The PDK used here is IHP SG13G2 with a modified .lib file: the timing, capacitance and power values were changed, while the .lef, .gds and wire RC files are unchanged. All results below are for the modified .lib, and differ from what the original PDK gives.

===== config.mk =====
export PLATFORM = ihp-sg13g2
export DESIGN_NAME = uart_sample_loader
export DESIGN_NICKNAME = d
export VERILOG_FILES = /design/src/rtl/uart_pkg.sv /design/src/rtl/frame_timer.sv /design/src/rtl/uart_sample_loader.sv
export SDC_FILE = /design/constraint.sdc
export NUM_CORES = 1
export LEC_CHECK = 0
export ABC_AREA = 1
export BUFFER_PORTS_ARGS = -buffer_cell sg13g2_buf_1
export CAP_MARGIN = 20
export CORE_ASPECT_RATIO = 1.25
export CORE_MARGIN = 20
export CORE_UTILIZATION = 50
export DETAILED_ROUTE_END_ITERATION = 16
export LIB_FILES = /design/modified/sg13g2_stdcell_typ_1p20V_25C.lib
export PLACE_DENSITY = 0.73
export SYNTH_ARGS = -nofsm -noshare
export SYNTH_HDL_FRONTEND = slang
export SYNTH_HIERARCHICAL = 1
export SYNTH_SLANG_ARGS = --single-unit
export TNS_END_PERCENT = 100

===== constraint.sdc =====
create_clock -name i_clk -period 2.2 [get_ports i_clk]
set_clock_uncertainty 0.05 [all_clocks]
set_input_delay 0.11 -clock i_clk [delete_from_list [all_inputs] [get_ports i_clk]]
set_output_delay 0.11 -clock i_clk [all_outputs]
set_load 0.01 [all_outputs]

===== src/rtl/uart_pkg.sv =====
// Shared definitions for the UART-to-FFT sample loading path.
package uart_pkg;

  typedef enum logic [2:0] {
    ST_IDLE,
    ST_LO,
    ST_HI,
    ST_CSUM,
    ST_WAIT
  } state_t;

  localparam logic [7:0]  DEF_SYNC_BYTE      = 8'hA5;
  localparam int unsigned DEF_N_SAMPLES      = 64;
  localparam int unsigned DEF_ADDR_WIDTH     = 6;
  localparam int unsigned DEF_TIMEOUT_CYCLES = 50000;
  localparam int unsigned DEF_TIMER_WIDTH    = $clog2(DEF_TIMEOUT_CYCLES + 1);

endpackage


===== src/rtl/frame_timer.sv =====
// Inter-byte timeout counter: counts enabled cycles since the last clear and
// saturates at LIMIT so a stalled frame cannot wrap back to a non-expired value.
module frame_timer #(
  parameter int unsigned LIMIT = uart_pkg::DEF_TIMEOUT_CYCLES,
  parameter int unsigned WIDTH = uart_pkg::DEF_TIMER_WIDTH
) (
  input  logic clk,
  input  logic rst,
  input  logic clear,
  input  logic enable,
  output logic expired
);

  localparam logic [WIDTH-1:0] LIMIT_V = WIDTH'(LIMIT);

  logic [WIDTH-1:0] count;

  always_ff @(posedge clk) begin
    if (rst || clear) begin
      count <= '0;
    end else if (enable && (count != LIMIT_V)) begin
      count <= count + WIDTH'(1);
    end
  end

  assign expired = enable && (count == LIMIT_V);

endmodule


===== src/rtl/uart_sample_loader.sv =====
// Parses SYNC/{lo,hi}xN/checksum frames from uart_rx into the FFT sample RAM
// and releases a single FFT start pulse for each good frame.
module uart_sample_loader
  import uart_pkg::*;
#(
  parameter int unsigned N_SAMPLES      = DEF_N_SAMPLES,
  parameter int unsigned ADDR_WIDTH     = DEF_ADDR_WIDTH,
  parameter logic [7:0]  SYNC_BYTE      = DEF_SYNC_BYTE,
  parameter int unsigned TIMEOUT_CYCLES = DEF_TIMEOUT_CYCLES
) (
  input  logic                  i_clk,
  input  logic                  i_rst,
  input  logic                  i_rx_flag,
  input  logic [7:0]            i_rx_byte,
  input  logic                  i_fft_busy,
  output logic                  o_wr_en,
  output logic [ADDR_WIDTH-1:0] o_wr_addr,
  output logic [15:0]           o_wr_data,
  output logic                  o_fft_start,
  output logic                  o_frame_done,
  output logic                  o_frame_err
);

  localparam int unsigned        TIMER_WIDTH = $clog2(TIMEOUT_CYCLES + 1);
  localparam logic [ADDR_WIDTH-1:0] LAST_IDX = ADDR_WIDTH'(N_SAMPLES - 1);

  state_t                  state, state_nx;
  logic [ADDR_WIDTH-1:0]   idx, idx_nx;
  logic [7:0]              csum, csum_nx;
  logic [7:0]              lo, lo_nx;

  logic                    wr_en_nx;
  logic [ADDR_WIDTH-1:0]   wr_addr_nx;
  logic [15:0]             wr_data_nx;
  logic                    start_nx;
  logic                    done_nx;
  logic                    err_nx;

  logic                    in_frame;
  logic                    timer_clear;
  logic                    expired;

  assign in_frame    = (state == ST_LO) || (state == ST_HI) || (state == ST_CSUM);
  assign timer_clear = i_rx_flag || !in_frame;

  frame_timer #(
    .LIMIT (TIMEOUT_CYCLES),
    .WIDTH (TIMER_WIDTH)
  ) u_timer (
    .clk     (i_clk),
    .rst     (i_rst),
    .clear   (timer_clear),
    .enable  (in_frame),
    .expired (expired)
  );

  always_ff @(posedge i_clk) begin
    if (i_rst) begin
      state        <= ST_IDLE;
      idx          <= '0;
      csum         <= '0;
      lo           <= '0;
      o_wr_en      <= 1'b0;
      o_wr_addr    <= '0;
      o_wr_data    <= '0;
      o_fft_start  <= 1'b0;
      o_frame_done <= 1'b0;
      o_frame_err  <= 1'b0;
    end else begin
      state        <= state_nx;
      idx          <= idx_nx;
      csum         <= csum_nx;
      lo           <= lo_nx;
      o_wr_en      <= wr_en_nx;
      o_wr_addr    <= wr_addr_nx;
      o_wr_data    <= wr_data_nx;
      o_fft_start  <= start_nx;
      o_frame_done <= done_nx;
      o_frame_err  <= err_nx;
    end
  end

  // A matching checksum with the core already idle skips WAIT so the start
  // pulse lands one cycle after the checksum byte rather than two.
  always_comb begin
    state_nx   = state;
    idx_nx     = idx;
    csum_nx    = csum;
    lo_nx      = lo;
    wr_en_nx   = 1'b0;
    wr_addr_nx = o_wr_addr;
    wr_data_nx = o_wr_data;
    start_nx   = 1'b0;
    done_nx    = 1'b0;
    err_nx     = 1'b0;

    unique case (state)
      ST_IDLE: begin
        if (i_rx_flag && (i_rx_byte == SYNC_BYTE) && !i_fft_busy) begin
          state_nx = ST_LO;
          idx_nx   = '0;
          csum_nx  = '0;
        end
      end

      ST_LO: begin
        if (i_rx_flag) begin
          lo_nx    = i_rx_byte;
          csum_nx  = csum ^ i_rx_byte;
          state_nx = ST_HI;
        end else if (expired) begin
          err_nx   = 1'b1;
          state_nx = ST_IDLE;
        end
      end

      ST_HI: begin
        if (i_rx_flag) begin
          csum_nx    = csum ^ i_rx_byte;
          wr_en_nx   = 1'b1;
          wr_addr_nx = idx;
          wr_data_nx = {i_rx_byte, lo};
          if (idx == LAST_IDX) begin
            state_nx = ST_CSUM;
          end else begin
            idx_nx   = idx + ADDR_WIDTH'(1);
            state_nx = ST_LO;
          end
        end else if (expired) begin
          err_nx   = 1'b1;
          state_nx = ST_IDLE;
        end
      end

      ST_CSUM: begin
        if (i_rx_flag) begin
          if (i_rx_byte != csum) begin
            err_nx   = 1'b1;
            state_nx = ST_IDLE;
          end else if (i_fft_busy) begin
            state_nx = ST_WAIT;
          end else begin
            start_nx = 1'b1;
            done_nx  = 1'b1;
            state_nx = ST_IDLE;
          end
        end else if (expired) begin
          err_nx   = 1'b1;
          state_nx = ST_IDLE;
        end
      end

      ST_WAIT: begin
        if (!i_fft_busy) begin
          start_nx = 1'b1;
          done_nx  = 1'b1;
          state_nx = ST_IDLE;
        end
      end

      default: state_nx = ST_IDLE;
    endcase
  end

endmodule


===== ihp-sg13g2_excerpts/config.mk =====
# Excerpt of ihp-sg13g2/config.mk
# The design's config.mk overrides what is set with ?=.
export DONT_USE_CELLS += \
sg13g2_lgcp_1 \
sg13g2_sighold \
sg13g2_slgcp_1 \
sg13g2_dfrbp_2
export MIN_ROUTING_LAYER    ?= Metal2
export MAX_ROUTING_LAYER    ?= Metal5

===== ihp-sg13g2_excerpts/tech.lef =====
# Excerpt of ihp-sg13g2/lef/sg13g2_tech.lef
LAYER Metal2
  TYPE ROUTING ;
  DIRECTION VERTICAL ;
  PITCH 0.48 ;
  WIDTH 0.20 ;
END Metal2
LAYER Metal3
  TYPE ROUTING ;
  DIRECTION HORIZONTAL ;
  PITCH 0.42 ;
  WIDTH 0.20 ;
END Metal3
LAYER Metal4
  TYPE ROUTING ;
  DIRECTION VERTICAL ;
  PITCH 0.48 ;
  WIDTH 0.20 ;
END Metal4
LAYER Metal5
  TYPE ROUTING ;
  DIRECTION HORIZONTAL ;
  PITCH 0.42 ;
  WIDTH 0.20 ;
END Metal5
# Excerpt of ihp-sg13g2/lef/sg13g2_stdcell.lef
SITE CoreSite
  CLASS CORE ;
  SIZE 0.48 BY 3.78 ;
END CoreSite

===== ihp-sg13g2_excerpts/setRC.tcl =====
# Excerpt of ihp-sg13g2/setRC.tcl
# kohm/um and pF/um, for estimates until the routed wires are extracted.
set_layer_rc -layer Metal2 -resistance 2.53519E-03 -capacitance 1.69121E-04
set_layer_rc -layer Metal3 -resistance 1.54329E-03 -capacitance 1.82832E-04
set_layer_rc -layer Metal4 -resistance 6.31424E-04 -capacitance 1.66454E-04
set_layer_rc -layer Metal5 -resistance 6.84051E-04 -capacitance 8.57431E-05
set_wire_rc -signal -resistance 2.07259E-03 -capacitance 1.73072E-04
set_wire_rc -clock -resistance 2.48603E-03 -capacitance 1.44812E-04

===== ihp-sg13g2_excerpts/modified/cells.lib =====
/* Modified .lib (not the original IHP SG13G2 values) */
/* Excerpt of the modified library that the flow read. It holds, for a selection of cell families,
   the type with the most total area after synthesis (run 1). Some cells of the worst setup path
   after synthesis (run 1) are included. Delay tables are given for some arcs of that path, cut to
   the rows and columns near its slews and loads. Of an arc's conditions, only those that set its
   delay on the path are kept. The other tables are samples, cut to their first index points.
   Everything else is left out. */
/* /design/modified/sg13g2_stdcell_typ_1p20V_25C.lib (modified) */
library (sg13g2_stdcell_typ_1p20V_25C) {
  delay_model : table_lookup;
  capacitive_load_unit (1,pf);
  leakage_power_unit : "1pW";
  time_unit : "1ns";
  voltage_unit : "1V";
  nom_voltage : 1.2;
  power_lut_template (POWER_7x7ds1) {
    variable_1 : input_transition_time;
    variable_2 : total_output_net_capacitance;
  }
  lu_table_template (TIMING_DELAY_7x7ds1) {
    variable_1 : input_net_transition;
    variable_2 : total_output_net_capacitance;
  }
  power_lut_template (passive_POWER_7x1ds1) {
    variable_1 : input_transition_time;
  }
  cell (sg13g2_a21oi_1) {
    area : 9.072;
    cell_leakage_power : 201.48;
    pin (Y) {
      direction : "output";
      function : "!((A1*A2)+B1)";
      internal_power () {
        related_pin : "B1";
        rise_power (POWER_7x7ds1) {
          index_1 ("0.0186, 0.0966, 0.174");
          index_2 ("0.001, 0.0234");
          values ( \
            "0.00330717, 0.00396702", \
            "0.00321951, 0.00360002", \
            "0.00344661, 0.00348712" \
          );
        }
      }
    }
    pin (A1) {
      direction : "input";
      capacitance : 0.00229058;
    }
    pin (A2) {
      direction : "input";
      capacitance : 0.00231761;
    }
    pin (B1) {
      direction : "input";
      capacitance : 0.0021875;
    }
  }
  cell (sg13g2_a21oi_2) {
    area : 14.5152;
    pin (Y) {
      direction : "output";
      function : "!((A1*A2)+B1)";
      timing () {
        related_pin : "A1";
        timing_sense : negative_unate;
        timing_type : combinational;
        cell_fall (TIMING_DELAY_7x7ds1) {
          index_1 ("0.0966, 0.174");
          index_2 ("0.001, 0.0468, 0.078");
          values ( \
            "0.0847528, 0.233628, 0.319622", \
            "0.107285, 0.28261, 0.373556" \
          );
        }
      }
    }
    pin (A1) {
      direction : "input";
      capacitance : 0.00441791;
    }
    pin (A2) {
      direction : "input";
      capacitance : 0.00462101;
    }
    pin (B1) {
      direction : "input";
      capacitance : 0.00428648;
    }
  }
  cell (sg13g2_and2_1) {
    area : 9.072;
    cell_leakage_power : 173.389;
    pin (X) {
      direction : "output";
      function : "(A*B)";
      timing () {
        related_pin : "A";
        timing_sense : positive_unate;
        timing_type : combinational;
        cell_rise (TIMING_DELAY_7x7ds1) {
          index_1 ("0.0186, 0.0966, 0.174");
          index_2 ("0.001, 0.0234");
          values ( \
            "0.0848608, 0.172905", \
            "0.126064, 0.215354", \
            "0.153102, 0.24345" \
          );
        }
      }
    }
    pin (A) {
      direction : "input";
      capacitance : 0.00185607;
    }
    pin (B) {
      direction : "input";
      capacitance : 0.00185137;
    }
  }
  cell (sg13g2_buf_1) {
    area : 7.2576;
    cell_leakage_power : 228.356;
    pin (X) {
      direction : "output";
      function : "A";
      timing () {
        related_pin : "A";
        timing_sense : positive_unate;
        timing_type : combinational;
        cell_rise (TIMING_DELAY_7x7ds1) {
          index_1 ("0.0186, 0.0966");
          index_2 ("0.001, 0.0234, 0.039");
          values ( \
            "0.054671, 0.126847, 0.17478", \
            "0.0912717, 0.164151, 0.212163" \
          );
        }
      }
    }
    pin (A) {
      direction : "input";
      capacitance : 0.00201442;
    }
  }
  cell (sg13g2_dfrbpq_1) {
    area : 48.9888;
    cell_leakage_power : 648.355;
    pin (Q) {
      direction : "output";
      function : "IQ";
      timing () {
        related_pin : "CLK";
        timing_sense : non_unate;
        timing_type : rising_edge;
        cell_rise (TIMING_DELAY_7x7ds1) {
          index_1 ("0.0186, 0.0966");
          index_2 ("0.001, 0.0234");
          values ( \
            "0.153186, 0.217125", \
            "0.190005, 0.254508" \
          );
        }
      }
    }
    pin (CLK) {
      direction : "input";
      capacitance : 0.00207726;
      internal_power () {
        rise_power (passive_POWER_7x1ds1) {
          index_1 ("0.0186, 0.0966");
          values ( \
            "0.0110468, 0.0106605" \
          );
        }
      }
    }
    pin (D) {
      direction : "input";
      capacitance : 0.00106471;
    }
    pin (RESET_B) {
      direction : "input";
      capacitance : 0.00381499;
    }
    ff (IQ,IQN) {
      clear : "RESET_B'";
      clocked_on : "CLK";
      next_state : "D";
    }
  }
  cell (sg13g2_inv_1) {
    area : 5.4432;
    cell_leakage_power : 105.215;
    pin (Y) {
      direction : "output";
      function : "!(A)";
      timing () {
        related_pin : "A";
        timing_sense : negative_unate;
        timing_type : combinational;
        cell_rise (TIMING_DELAY_7x7ds1) {
          index_1 ("0.0186, 0.0966, 0.174");
          index_2 ("0.001, 0.0234, 0.039");
          values ( \
            "0.034343, 0.141778, 0.213989", \
            "0.0665218, 0.212723, 0.287811", \
            "0.082597, 0.26892, 0.352766" \
          );
        }
      }
    }
    pin (A) {
      direction : "input";
      capacitance : 0.00266673;
    }
  }
  cell (sg13g2_nand2_1) {
    area : 7.2576;
    cell_leakage_power : 168.178;
    pin (Y) {
      direction : "output";
      function : "!(A*B)";
    }
    pin (A) {
      direction : "input";
      capacitance : 0.0031168;
    }
    pin (B) {
      direction : "input";
      capacitance : 0.00321637;
    }
  }
  cell (sg13g2_nand3_1) {
    area : 9.072;
    pin (Y) {
      direction : "output";
      function : "!(A*B*C)";
      timing () {
        related_pin : "A";
        timing_sense : negative_unate;
        timing_type : combinational;
        cell_fall (TIMING_DELAY_7x7ds1) {
          index_1 ("0.174, 0.3294, 0.6408");
          index_2 ("0.001, 0.0234");
          values ( \
            "0.1353, 0.39868", \
            "0.170871, 0.491707", \
            "0.22254, 0.634669" \
          );
        }
      }
    }
    pin (A) {
      direction : "input";
      capacitance : 0.00311015;
    }
    pin (B) {
      direction : "input";
      capacitance : 0.00325025;
    }
    pin (C) {
      direction : "input";
      capacitance : 0.0032175;
    }
  }
  cell (sg13g2_nor2_1) {
    area : 7.2576;
    cell_leakage_power : 199.016;
    pin (Y) {
      direction : "output";
      function : "!(A+B)";
    }
    pin (A) {
      direction : "input";
      capacitance : 0.00279743;
    }
    pin (B) {
      direction : "input";
      capacitance : 0.00268554;
    }
  }
  cell (sg13g2_nor3_2) {
    area : 16.3296;
    pin (Y) {
      direction : "output";
      function : "!(A+B+C)";
      timing () {
        related_pin : "C";
        timing_sense : negative_unate;
        timing_type : combinational;
        cell_rise (TIMING_DELAY_7x7ds1) {
          index_1 ("0.174, 0.3294");
          index_2 ("0.001, 0.0468, 0.078");
          values ( \
            "0.111442, 0.416886, 0.600284", \
            "0.137506, 0.495835, 0.684797" \
          );
        }
      }
    }
    pin (A) {
      direction : "input";
      capacitance : 0.00529891;
    }
    pin (B) {
      direction : "input";
      capacitance : 0.00529166;
    }
    pin (C) {
      direction : "input";
      capacitance : 0.0051261;
    }
  }
  cell (sg13g2_o21ai_1) {
    area : 9.072;
    cell_leakage_power : 315.334;
    pin (Y) {
      direction : "output";
      function : "!((A1+A2)*B1)";
      timing () {
        related_pin : "A1";
        timing_sense : negative_unate;
        timing_type : combinational;
        cell_rise (TIMING_DELAY_7x7ds1) {
          index_1 ("0.0186, 0.0966");
          index_2 ("0.001, 0.0234, 0.039");
          values ( \
            "0.090236, 0.301896, 0.446828", \
            "0.12872, 0.345643, 0.490957" \
          );
        }
      }
      internal_power () {
        related_pin : "B1";
        rise_power (POWER_7x7ds1) {
          index_1 ("0.0186, 0.0966, 0.174");
          index_2 ("0.001, 0.0234, 0.039");
          values ( \
            "0.00255469, 0.00332939, 0.00331789", \
            "0.00232333, 0.00297335, 0.00303214", \
            "0.00254701, 0.00275514, 0.00296083" \
          );
        }
      }
    }
    pin (A1) {
      direction : "input";
      capacitance : 0.00246123;
    }
    pin (A2) {
      direction : "input";
      capacitance : 0.00243864;
    }
    pin (B1) {
      direction : "input";
      capacitance : 0.00234303;
    }
  }
  cell (sg13g2_tiehi) {
    area : 7.2576;
    cell_leakage_power : 69.0987;
    pin (L_HI) {
      direction : "output";
      function : "1";
    }
  }
  cell (sg13g2_xnor2_1) {
    area : 14.5152;
    pin (Y) {
      direction : "output";
      function : "!(A^B)";
      timing () {
        related_pin : "B";
        timing_sense : positive_unate;
        timing_type : combinational;
        when : "A";
        cell_rise (TIMING_DELAY_7x7ds1) {
          index_1 ("0.0186, 0.0966, 0.174, 0.3294");
          index_2 ("0.001, 0.0234");
          values ( \
            "0.0864513, 0.171318", \
            "0.12742, 0.214201", \
            "0.154532, 0.242448", \
            "0.192828, 0.283915" \
          );
        }
      }
    }
    pin (A) {
      direction : "input";
      capacitance : 0.00477852;
    }
    pin (B) {
      direction : "input";
      capacitance : 0.00432506;
    }
  }
  cell (sg13g2_xor2_1) {
    area : 14.5152;
    cell_leakage_power : 297.555;
    pin (X) {
      direction : "output";
      function : "(A^B)";
    }
    pin (A) {
      direction : "input";
      capacitance : 0.00488348;
    }
    pin (B) {
      direction : "input";
      capacitance : 0.00436527;
    }
  }
}

Results with the modified .lib:
# After elaboration in Yosys (flattened, before gate mapping)
# Cells that the tools add are included.
dict set report classes {
  n_addsub 2
  eq_ne 14
  muxes 27
  n_bitwise 2
  reduce_logical 20
}
# op count
set ops {}
lappend ops {{two-way mux 3 bit} 8}
lappend ops {{two-way mux 6 bit} 3}
lappend ops {{adder 16 x 1 -> 16 bit (second input constant)} 1}
lappend ops {{equality test 16 bit (second input constant)} 1}
lappend ops {{two-way mux 8 bit} 2}
lappend ops {{inequality test 16 bit (second input constant)} 1}
lappend ops {{one-hot mux 8 bit (2 select lines)} 1}
lappend ops {{one-hot mux 3 bit (5 select lines)} 1}
lappend ops {{one-hot mux 6 bit (2 select lines)} 1}
lappend ops {{equality test 8 bit (second input constant)} 1}
lappend ops {{two-way mux 1 bit} 8}
lappend ops {{inequality test 2 bit (second input constant)} 4}
lappend ops {{inequality test 8 bit} 1}
lappend ops {{XOR 8 bit} 1}
lappend ops {{adder 6 x 1 -> 6 bit (second input constant)} 1}
lappend ops {{equality test 3 x 2 -> 1 bit (second input constant)} 2}
lappend ops {{equality test 6 bit (second input constant)} 1}
lappend ops {{AND reduction 2 bit} 3}
lappend ops {{logical AND 1 bit} 4}
lappend ops {{logical OR 1 bit} 4}
lappend ops {{one-hot mux 1 bit (2 select lines)} 2}
lappend ops {{AND reduction 4 bit} 1}
lappend ops {{nonzero test 2 bit} 2}
lappend ops {{OR reduction 2 bit} 2}
lappend ops {{8 further kinds} 9}
dict set report totals {
  register_bits 66
  input_bits 12
  output_inout_bits 26
  elab_cells 75
}

# Longest topological paths before layout
# Gate-level depths: netlist (run 1).
dict set report logic_depth {
  word_depth 7
  depth_mapped 9
  mapped_depth_nobuf 9
}

# Hierarchy
# Netlist (run 1), hierarchy kept.
# mod n_inst cells_per_inst area_per_inst_um2 seq_area_each_um2
set modules_own_cells {}
lappend modules_own_cells {uart_sample_loader 1 269 4385.4 2449.4}
lappend modules_own_cells {frame_timer 1 100 1567.6 783.8}

# Worst setup path before layout (run 1)
# OpenSTA, ideal clock, no wires.
dict set report synth_timing {
  path_type {register to register}
  start {reg u_timer.count[0]}
  end {reg u_timer.count[15]}
  setup_ns 0.121
  arrival_ns 1.397
  required_ns 2.029
  path_slack_ns 0.632
  stages_incl_launch_ff 10
  path_buffers 0
  synth_period_minus_slack_ns 1.568
  path_cell_list {dfrbpq_1 > nand2_2 > nor2_2 > nand2_2 > nor4_2 > nand3_1 > nor3_2 > xnor2_1 > a21oi_2 > nor2b_2}
}
dict set report synth_via {
  elab_chain_cells 2
  elab_cells_between_ends 3
  cone_classes {1 x add/sub; 1 x eq/ne; 1 x reduce/logical}
}
# element line_no
set synth_rtl {}
lappend synth_rtl {{start: declaration} frame_timer.sv:16} ;# logic [WIDTH-1:0] count;
lappend synth_rtl {{start signal: assignment} frame_timer.sv:22} ;# count <= count + WIDTH'(1);
lappend synth_rtl {{parallel branches: the longest is 2 deep, another holds adder 16 x 1 -> 16 bit} -}
# Parallel ways; which one is timed is not known.
# A chain may end at the register's enable or synchronous reset.

# Final worst setup path (run 1)
dict set report layout_timing {
  start {reg u_timer.count[2]}
  end {reg u_timer.count[14]}
}
# Same word-level chain as after synthesis.

# The excerpt's cells in the synthesized netlist (run 1)
# lib_cell count area_um2
set synth_cells_by_type {}
lappend synth_cells_by_type {dfrbpq_1 66 3233.3}
lappend synth_cells_by_type {a21oi_1 49 444.5}
lappend synth_cells_by_type {o21ai_1 41 372.0}
lappend synth_cells_by_type {nor2_1 45 326.6}
lappend synth_cells_by_type {inv_1 33 179.6}
lappend synth_cells_by_type {nand2_1 21 152.4}
lappend synth_cells_by_type {xor2_1 9 130.6}
lappend synth_cells_by_type {buf_1 12 87.1}
lappend synth_cells_by_type {xnor2_1 5 72.6}
lappend synth_cells_by_type {nand3_1 7 63.5}
lappend synth_cells_by_type {nor3_2 3 49.0}
lappend synth_cells_by_type {a21oi_2 3 43.5}
lappend synth_cells_by_type {and2_1 4 36.3}
lappend synth_cells_by_type {tiehi 2 14.5}
lappend synth_cells_by_type {{types not in the excerpt (16)} 69 747.5}
lappend synth_cells_by_type {{all cells} 369 5953.0}

# Worst setup path after synthesis (run 1), arc by arc
# OpenSTA, ideal clock, no wires.
dict set report synth_path_start {
  path_type {register to register}
  launch_clock_arrival_ns 0.0000
}
# lib_cell arc edge_in_out input_transition_ns fanout load_pF arc_delay_ns
set synth_path_arcs {}
lappend synth_path_arcs {dfrbpq_1 {CLK to Q} {rise to rise} 0.0000 4 0.0147 0.1835}
lappend synth_path_arcs {nand2_2 {A to Y} {rise to fall} 0.0684 2 0.0080 0.0924}
lappend synth_path_arcs {nor2_2 {A to Y} {fall to rise} 0.0709 2 0.0093 0.1086}
lappend synth_path_arcs {nand2_2 {A to Y} {rise to fall} 0.0850 2 0.0073 0.0975}
lappend synth_path_arcs {nor4_2 {D to Y} {fall to rise} 0.0723 3 0.0108 0.1839}
lappend synth_path_arcs {nand3_1 {A to Y} {rise to fall} 0.2062 3 0.0119 0.2765}
lappend synth_path_arcs {nor3_2 {C to Y} {fall to rise} 0.2323 1 0.0043 0.1450}
lappend synth_path_arcs {xnor2_1 {B to Y} {rise to rise} 0.1268 1 0.0044 0.1512}
lappend synth_path_arcs {a21oi_2 {A1 to Y} {rise to fall} 0.1057 1 0.0051 0.1009}
lappend synth_path_arcs {nor2b_2 {A to Y} {fall to rise} 0.0660 1 0.0011 0.0577}
dict set report synth_path_end {
  arrival_ns 1.3972
  required_ns 2.0293
  path_slack_ns 0.6321
}

Results with the modified .lib:
==> flow_summary.ini, run 1 <==
[run_status]
run_status = complete, but fails checks
failing_checks = max-fanout violations

[global_routing]
maximum_number_of_pins_on_one_net_before_global_route_repair = 17
initial_antenna_violation_count = 0
grt.total_usage_pct = 6.489
grt_pass1_vias = 2703
overflow = 0
wire_length_of_the_first_global_routing_pass_mm = 16.13

[worst_setup_path]
worst-path-buf-inv = 0
crit_slowest_cell = sg13g2_nand3_1
timing.setup.critical_path_class = register to register
cpLargestDelayFamily = simple AND/OR/NAND/NOR gates
worst_ep_arrival_time_ns = 2.03
worstPathMaxFanout = 4
critical_path.endpoint_type = register
cpPeakStageDelay_ns = 0.36
critical_path_required_ns = 2.38
cp_cell_sequence = nand2_2, nor2_2, nand2_2, nor4_2, nand3_1, nor2_1, xnor2_1, a21oi_2, nor2_2
start_kind = register

[floorplanning]
die-area_mm2 = 0.02229
die_y_um = 162.0
tap_cells = 0
initial_core_util_pct = 52.40
core_area_mm2 = 0.01136
floorplan.rows = 31
fp.dieW_um = 137.6
pin_count = 38

[synthesis]
synthesis.yosys.warnings = 4
synth-compound-area-share_pct = 14.69
synth_xor_xnor_area_share_pct = 3.414
post_synthesis_cell_area_mm2 = 0.005953
syn-mean-instance-area_um2 = 16.13
synth_comb_area_leader = simple AND/OR/NAND/NOR gates
yosys.area_share.simple_pct = 21.30
ys_ff_latch = 66
synthMuxAreaShare_pct = 0
sequential_element_share_of_the_synthesized_area_pct = 54.31
postSynthCellCount = 369
synth_cell_type_count = 30

[finish]
final_layout_size_suffix_gt1_share_pct = 13.27
filler_cell_count = 618
layout_common_cells = 66 x sg13g2_dfrbpq_1, 66 x sg13g2_tiehi, 54 x sg13g2_buf_1
stdcell_area_mm2 = 0.007236
sequential_cell_area_mm2 = 0.003233
finalNetCount = 505
syn_to_final_growth_pct = 21.55
antenna-diode-count = 0
multiInputGateArea_mm2 = 0.002346

[place]
globalplace.congestion = 0.4990
post_dp_area_mm2 = 0.006684
place.port_buffers = 37
dpl.hpwl_mm = 7.496

[cts]
cts_root_buffer = sg13g2_buf_4
cts_max_path_buffers = 2
clock_tree_from_tritoncts = built
htreeDepth = 4
clk_pin_slew_ns = 0.04
cts_made_buffers = 17
clock_sinks = 66
cts.repair.resized = 0
worst_skew_pair.late_latency_ns = 0.35

[route]
drt-pass1-iter-count = 4
remaining_drc_errors = 0
drt_first_iter_violations = 125
wl_per_cell_um = 19.06
finalWirelength_mm = 9.626
via_per_inst = 5.303
vias = 2678
ant_nets = 0

[timing]
timing.final.crit_share_pct = 84.02
timing.fmax_mhz = 541.0
maxSlewHeadroom_pct = 78.96
fanout_violations = 1
worst_pin_slew_ns = 0.5275
report.final.slew_viol_count = 0
grt_setup_unrepaired = false
tns_ns = 0
finalHoldViolCount = 0
min_period_ns = 1.849
report.final.setup_viol = 0

[run]
maxCapViolations = 0

[power_and_ir_drop]
power.static_leakage_uw = 0.3861
power_per_cell_area_mw_per_mm2 = 385.7
vdd_ir_drop_max_v = 0.003312

[hold_path]
hold_path_class = input port to register
metrics by stage:
step	worst slack, ns	util, %	hold WS [ns]	power, uW	std cells
floorplan	0.6321	-	0.1869	1675	433
global placement	0.4248	58.83	0.2555	1691	472
detailed placement	0.3787	58.83	0.2579	1691	472
CTS	0.3625	63.69	0.01004	2813	505
global route	0.1931	63.69	0.03460	2874	505
finish	0.3515	63.69	0.02721	2791	505
area by class of cell:
cell class / count / share of cell area (%)
clock buffers: 31 / 7.172
inverters: 38 / 2.984
multi-input cells: 246 / 32.42
flip-flops and latches: 66 / 44.68
tie cells: 66 / 6.620
repair buffers: 58 / 6.118
timing repair:
item / in CTS / in global routing
endpoints found under the hold margin: 2 / 0
setup buffers: 0 / 0
hold buffers: 2 / 0
kinds of logic (layout without fill, tap and decap cells):
kind of cell | count (synthesis) | in the layout
xor+xnor | 14 | 14
other cells | 2 | 66
compound gates | 94 | 94
simple gates | 138 | 138
flops | 66 | 66
buf+inv | 55 | 127
tightest hold or removal path, delay by kind of cell:
| family | cells | cell delay, ns |
|---|---|---|
| AOI/OAI and AO/OA | 2 | 0.19 |
| buffers and inverters | 1 | 0.10 |
registers in the layout (all words and copies together), names as in the netlist:
name / flops
csum: 8
idx: 6
lo: 8
o_frame_done: 1
o_frame_err: 1
o_wr_addr: 6
o_wr_data: 16
o_wr_en: 1
state: 3
u_timer/count: 16
report_power, final:
part,total [uW],switching [uW],internal (uW)
Clock,1110,291,821
Sequential,1620,0.189,1620
Combinational,55.5,34.3,21.1
Total,2790,326,2460
cell usage after synthesis (all sizes together):
cell type  instances  area (um2)
a21oi             52       488.1
a221oi             1       14.52
and2               4       36.29
and3               1       12.70
and4               1       14.52
buf               17       143.3
dfrbpq            66        3233
inv               38       215.9
nand2             29       239.5
nand2b             2       23.59
nand3              7       63.50
nand3b             1       12.70
nor2              49       370.1
nor2b             13       143.3
nor3              22       221.4
nor4               9       130.6
o21ai             41       372.0
tiehi              2       14.52
xnor2              5       72.58
xor2               9       130.6
final timing paths:
check | from | to | slack (ns) | cells past startpoint
hold reg to reg | u_timer/count[9] | u_timer/count[9] | 0.27 | 2
hold / removal | i_rx_byte[4] | o_wr_data[12] | 0.03 | 3
setup reg to reg | u_timer/count[2] | u_timer/count[14] | 0.35 | 9
setup / recovery | u_timer/count[2] | u_timer/count[14] | 0.35 | 9
metal layers:
layer   part of all wire (%)  up-vias  routed length (um)  track usage [%]
Metal1                     -     1475                   -                -
Metal2                    60     1174                5763            17.94
Metal5                 0.042        -                   4                0
Metal3                    39       27                3738            9.213
Metal4                   1.2        2                 119                0
Note: power is estimated with default switching activity, not from simulation.
==> run 2, diff against run 1 <==
clock period = 1.9 ns   (was 2.2 ns; I/O delays follow)
Results with the modified .lib:
==> run 2 against run 1 <==
  * The run still ends with max-fanout violations unresolved
  * Power increased by 16%
  * Fmax up 8.7%
  * Critical path depth up 1
  * Clock power increased by 16%
  * Sequential share of layout area shrank 0.50 points
  * Combinational power increased by 18%
  * Sequential power increased by 16%
  * Utilization increased by 0.72 points
  * Via count grew 0.22%
  * Critical endpoint is now u_timer/count[15]
==> flow_summary.ini, run 2 (same netlist as run 1, synthesis figures left out) <==
[cts]
clock_sinks = 66
clk_pin_slew_ns = 0.03
cts_made_buffers = 17
clock_tree_from_tritoncts = built
cts_max_path_buffers = 2
htreeDepth = 4
cts_root_buffer = sg13g2_buf_4
cts.repair.resized = 0
worst_skew_pair.late_latency_ns = 0.35

[timing]
maxSlewHeadroom_pct = 79.66
report.final.slew_viol_count = 0
worst_pin_slew_ns = 0.5099
fanout_violations = 1
min_period_ns = 1.700
grt_setup_unrepaired = false
tns_ns = 0
finalHoldViolCount = 0
report.final.setup_viol = 0
timing.final.crit_share_pct = 89.49
timing.fmax_mhz = 588.1

[route]
remaining_drc_errors = 0
drt_first_iter_violations = 122
drt-pass1-iter-count = 4
finalWirelength_mm = 9.634
wl_per_cell_um = 18.71
ant_nets = 0
vias = 2684
via_per_inst = 5.212

[power_and_ir_drop]
power_per_cell_area_mw_per_mm2 = 442.4
power.internal_uw = 2855
switching_share_pct = 11.81
combPwrFrac_pct = 2.0
power_switching_uw = 382.2
vdd_ir_drop_max_v = 0.003840
power.clock.fraction_pct = 39.9
pwr-share-seq_pct = 58.0
power.static_leakage_uw = 0.3852

[global_routing]
maximum_number_of_pins_on_one_net_before_global_route_repair = 17
grt.total_usage_pct = 6.453
initial_antenna_violation_count = 0
wire_length_of_the_first_global_routing_pass_mm = 16.16
overflow = 0
grt_pass1_vias = 2663

[finish]
final-instance-count-excl-fill = 515
antenna-diode-count = 0
layout_common_cells = 66 x sg13g2_dfrbpq_1, 66 x sg13g2_tiehi, 63 x sg13g2_buf_1
layout_top_registers = o_wr_data x16, u_timer/count x16
syn_to_final_growth_pct = 22.92
final_layout_size_suffix_gt1_share_pct = 13.01
finalNetCount = 515

[hold_path]
min-delay-start = i_rx_byte[3]
number_of_cells_on_the_worst_hold_path = 3
hold_path_class = input port to register

[worst_setup_path]
cpMostUsedCell = sg13g2_nand2_2
rr_startpoint = u_timer/count[2]
cp_cell_sequence = nand2_2, nor2_2, nand2_2, nor4_2, nand3_1, buf_2, nor3_2, xnor2_1, a21oi_2, nor2b_2
cp-startpoint = u_timer/count[2]
cpPeakStageDelay_ns = 0.21
worstPathMaxFanout = 4
crit_slowest_cell = sg13g2_dfrbpq_1
timing.setup.critical_path_class = register to register
critical_path_required_ns = 2.07
critical_path.endpoint_type = register
cpLargestDelayFamily = simple AND/OR/NAND/NOR gates
worst-path-buf-inv = 1
start_kind = register
timing.critical_path.depth = 10
reg2regPathDepth = 10
worst_ep_arrival_time_ns = 1.87

[floorplanning]
die-area_mm2 = 0.02229
die_y_um = 162.0
pin_count = 38
fp.dieW_um = 137.6
floorplan.rows = 31
initial_core_util_pct = 52.40
core_area_mm2 = 0.01136
tap_cells = 0

[place]
dpl.hpwl_mm = 7.639
place.port_buffers = 37
place_inst = 479
globalplace.congestion = 0.5005

[run_status]
run_status = complete, but fails checks
failing_checks = max-fanout violations

[run]
maxCapViolations = 0
run 2: cell types whose count changed in the layout (fill, tap and decap cells not counted), sizes merged:
cell / delta
buf: +9
dlygate4sd3: +1
run 2: final timing paths:
path                       endpoint  slack, ns
setup / recovery  u_timer/count[15]       0.20
hold / removal                lo[3]       0.02
setup reg to reg  u_timer/count[15]       0.20
hold reg to reg       o_wr_data[11]       0.27
run 2: what timing repair did:
item	CTS	global route
setup buffers	0	2
endpoints found under the setup margin	0	2
endpoints found under the hold margin	5	0
hold buffers	3	0
run 2: tightest hold or removal path, stage by stage:
cell and delay [ns]:
sg13g2_buf_1 0.11, sg13g2_o21ai_1 0.14, sg13g2_a21oi_1 0.04
run 2: per-stage QoR:
step	hold WS (ns)	utilization [%]	instance area [um2]	power, uW	setup WS (ns)
floorplan	0.1719	-	6418	1939	0.3321
global placement	0.2555	59.26	6733	1957	0.2308
detailed placement	0.2626	59.26	6733	1958	0.1275
CTS	0.003388	64.26	7301	3256	0.1187
global route	0.02464	64.40	7317	3325	0.05061
finish	0.01934	64.40	7317	3237	0.1997
run 2: area by class of cell:
class	instances	area, um2
Fill cell	598	4044
Sequential cell	66	3233
Multi-Input combinational cell	246	2346
Timing Repair Buffer	68	524.4
Clock buffer	31	518.9
Tie cell	66	479.0
Inverter	38	215.9
run 2: metal layers:
metal | global-route usage (%) | up-vias | routed length (um)
Metal3 | 8.760 | 44 | 3644
Metal2 | 18.38 | 1150 | 5797
Metal5 | 0 | - | 0
Metal1 | - | 1490 | -
Metal4 | 0 | 0 | 192
run 2: power by group through the flow:
stage               Clock, uW  Combinational [uW]  Sequential [uW]
floorplan                   0                39.9             1900
global placement            0                58.5             1900
detailed placement          0                58.5             1900
CTS                      1310                63.4             1880
global route             1370                75.3             1880
finish                   1290                65.3             1880
==> run 3, diff against run 2 <==
ABC_AREA = not set   (was 1)
PLACE_DENSITY = 0.72   (was 0.73)
Results with the modified .lib:
==> run 3 against run 2 <==
  * Clock-buffer cell count unchanged
  * Die area rose by 0.91%
  * Non-clock buffer count is 4 higher
  * Routed wire length increased by 7.2%
  * The flow still finishes with violations (max-fanout violations)
  * Area after synthesis is 1.2% higher
  * Fmax is 6.7% lower
  * Via count rose by 4.1%
  * Utilization decreased by 0.19 points
  * Global-route usage up 0.26 points
  * Worst hold slack got worse by 0.0043 ns
  * Sequential cell count did not move
  * Sequential share of layout area decreased by 0.30 points
==> flow_summary.ini, run 3 <==
[timing]
timing.fmax_mhz = 549.0
fanout_violations = 1
maxSlewHeadroom_pct = 82.07
worst_pin_slew_ns = 0.4497
finalHoldViolCount = 0
report.final.setup_viol = 0
min_period_ns = 1.822
grt_setup_unrepaired = false
tns_ns = 0
timing.final.crit_share_pct = 95.87
report.final.slew_viol_count = 0

[synthesis]
synthesis.yosys.warnings = 4
synthMuxAreaShare_pct = 0.6021
synthFlopType = sg13g2_dfrbpq_1
synth_xor_xnor_area_share_pct = 3.131
synthDominantAreaCellType = sg13g2_dfrbpq_1
syn-mean-instance-area_um2 = 16.42
yosysTopAreaCellShare_pct = 53.65
postSynthCellCount = 367
post_synthesis_cell_area_mm2 = 0.006027
sequential_element_share_of_the_synthesized_area_pct = 53.65
synthMostInstantiatedCell = sg13g2_dfrbpq_1
ys_ff_latch = 66
synth_comb_area_leader = simple AND/OR/NAND/NOR gates
synth_common_cells = 66 x sg13g2_dfrbpq_1, 64 x sg13g2_nand2_1, 40 x sg13g2_a21oi_1
yosys.area_share.simple_pct = 25.53
synth-compound-area-share_pct = 12.27
synth_cell_type_count = 28
yosys-top-cells-area = sg13g2_dfrbpq_1 54%, sg13g2_nand2_1 7.7%, sg13g2_a21oi_1 6.0%, sg13g2_nor2_1 4.1%, sg13g2_a22oi_1 3.4%

[cts]
cts_root_buffer = sg13g2_buf_4
cts_max_path_buffers = 2
htreeDepth = 4
worst_skew_pair.late_latency_ns = 0.36
clock_sinks = 66
clk_pin_slew_ns = 0.03
clock_tree_from_tritoncts = built
cts_made_buffers = 17

[global_routing]
grt_pass1_vias = 2786
initial_antenna_violation_count = 0
globalRoutemetal2Util_pct = 19.23
grt_use_metal3_pct = 8.984
top_usage_layer = Metal2
wire_length_of_the_first_global_routing_pass_mm = 16.92
overflow = 0
maximum_number_of_pins_on_one_net_before_global_route_repair = 17
grt.total_usage_pct = 6.709
global_route.usage.metal4_pct = 0.06297

[finish]
final_layout_size_suffix_gt1_share_pct = 7.255
layout_top_registers = o_wr_data x16, u_timer/count x16
syn_to_final_growth_pct = 22.25
finalNetCount = 510
antenna-diode-count = 0
layout_common_cells = 66 x sg13g2_dfrbpq_1, 66 x sg13g2_tiehi, 66 x sg13g2_buf_1
post-route-util_pct = 64.22
final-instance-count-excl-fill = 510

[place]
globalplace.congestion = 0.4771
dpl.hpwl_mm = 7.915
place.port_buffers = 37
place_inst = 473

[worst_setup_path]
cpPeakStageDelay_ns = 0.45
rr_startpoint = csum[7]
critical_path.endpoint_type = register
worstPathMaxFanout = 6
cp_cell_sequence = dlygate4sd3_1, buf_1, nor2b_1, nor4_2, and4_1, a22oi_1, nor3_2, dlygate4sd3_1
cp-startpoint = i_rx_byte[3]
reg2reg_setup_slack_ns = 0.16
start_kind = input port
timing.setup.critical_path_class = input port to register
cpMostUsedCell = sg13g2_dlygate4sd3_1
worst_ep_arrival_time_ns = 2.01
crit_slowest_cell = sg13g2_dlygate4sd3_1
reg2regPathDepth = 6
worst_r2r_endpoint = o_frame_done
critical_path_required_ns = 2.08

[floorplanning]
fp.dieW_um = 138.2
pin_count = 38
die-area_mm2 = 0.02249
initial_core_util_pct = 52.53
die_y_um = 162.8
core_area_mm2 = 0.01147
tap_cells = 0
floorplan.rows = 31

[power_and_ir_drop]
switching_share_pct = 11.79
power.clock.fraction_pct = 39.9
combPwrFrac_pct = 2.0
pwr-share-seq_pct = 58.1
power.internal_uw = 2853
power_per_cell_area_mw_per_mm2 = 439.0
power.static_leakage_uw = 0.3848
vdd_ir_drop_max_v = 0.006659
power_switching_uw = 381.4

[route]
drt-pass1-iter-count = 4
vias = 2793
remaining_drc_errors = 0
ant_nets = 0
drt_first_iter_violations = 183
via_per_inst = 5.476
wl_per_cell_um = 20.26
finalWirelength_mm = 10.33

[hold_path]
min-delay-start = i_rx_byte[0]
hold_path_class = input port to register
number_of_cells_on_the_worst_hold_path = 3
timing.hold.worst_endpoint = lo[0]

[run_status]
failing_checks = max-fanout violations
run_status = complete, but fails checks

[run]
maxCapViolations = 0
[run 3: final cells by class]
| cell class | count | area [um2] |
|---|---|---|
| fill | 607 | 4106 |
| sequential | 66 | 3233 |
| multi-input combinational | 268 | 2522 |
| timing repair buffer | 72 | 577.0 |
| clock buffer | 31 | 518.9 |
| tie | 66 | 479.0 |
| inverter | 7 | 38.10 |
[run 3: how the worst max path moves through the flow]
stage | to | slack (ns) | cells after the start
after CTS | o_frame_done | 0.01 | 8
after floorplan | u_timer/count[13] | 0.09 | 9
after detailed placement | csum[0] | 0.23 | 8
after global routing | o_frame_done | 0.004 | 8
final | o_frame_done | 0.08 | 8
after global placement | csum[3] | 0.28 | 8
[run 3: per-layer routing]
layer,wire [um],up-vias
Metal3,4088,75
Metal1,-,1521
Metal4,336,3
Metal2,5870,1194
Metal5,35,-
[run 3: timing repair]
action                                  in CTS  in global routing
endpoints found under the setup margin       0                  1
setup buffers                                0                  0
hold buffers                                 4                  2
gates resized for setup                      0                  2
endpoints found under the hold margin        3                  2
[run 3: metrics by stage]
stage               setup slack, ns  total power [uW]  instance area, um2  hold WS, ns
floorplan                   0.09015              1930                6492       0.1096
global placement             0.2798              1951                6733       0.2706
detailed placement           0.2297              1952                6733       0.2741
CTS                         0.01430              3251                7317     0.004420
global route               0.003761              3332                7368      0.01078
finish                      0.07842              3234                7368      0.01509
[run 3: power groups by stage]
stage               registers [uW]  logic, uW  clock network [uW]
floorplan                     1900       31.5                   0
global placement              1900       53.0                   0
detailed placement            1900       53.4                   0
CTS                           1880       58.0                1320
global route                  1880       73.4                1380
finish                        1880       64.5                1290
[run 3: worst max-delay path, delay by kind of cell]
family	cells	cell delay [ns]
buffers and inverters	3	0.97
AND/OR/NAND/NOR	4	0.80
AO/OA/AOI/OAI	1	0.14
[run 3: cells by family (layout without fill, tap and decap cells)]
kind of cell              Yosys count  in the layout
AOI/OAI and AO/OA                  76             76
buffers and inverters              31            110
xor gates and xnor gates           13             13
other                               2             66
DFF                                66             66
and+or+nand+nor                   177            177
muxes                               2              2
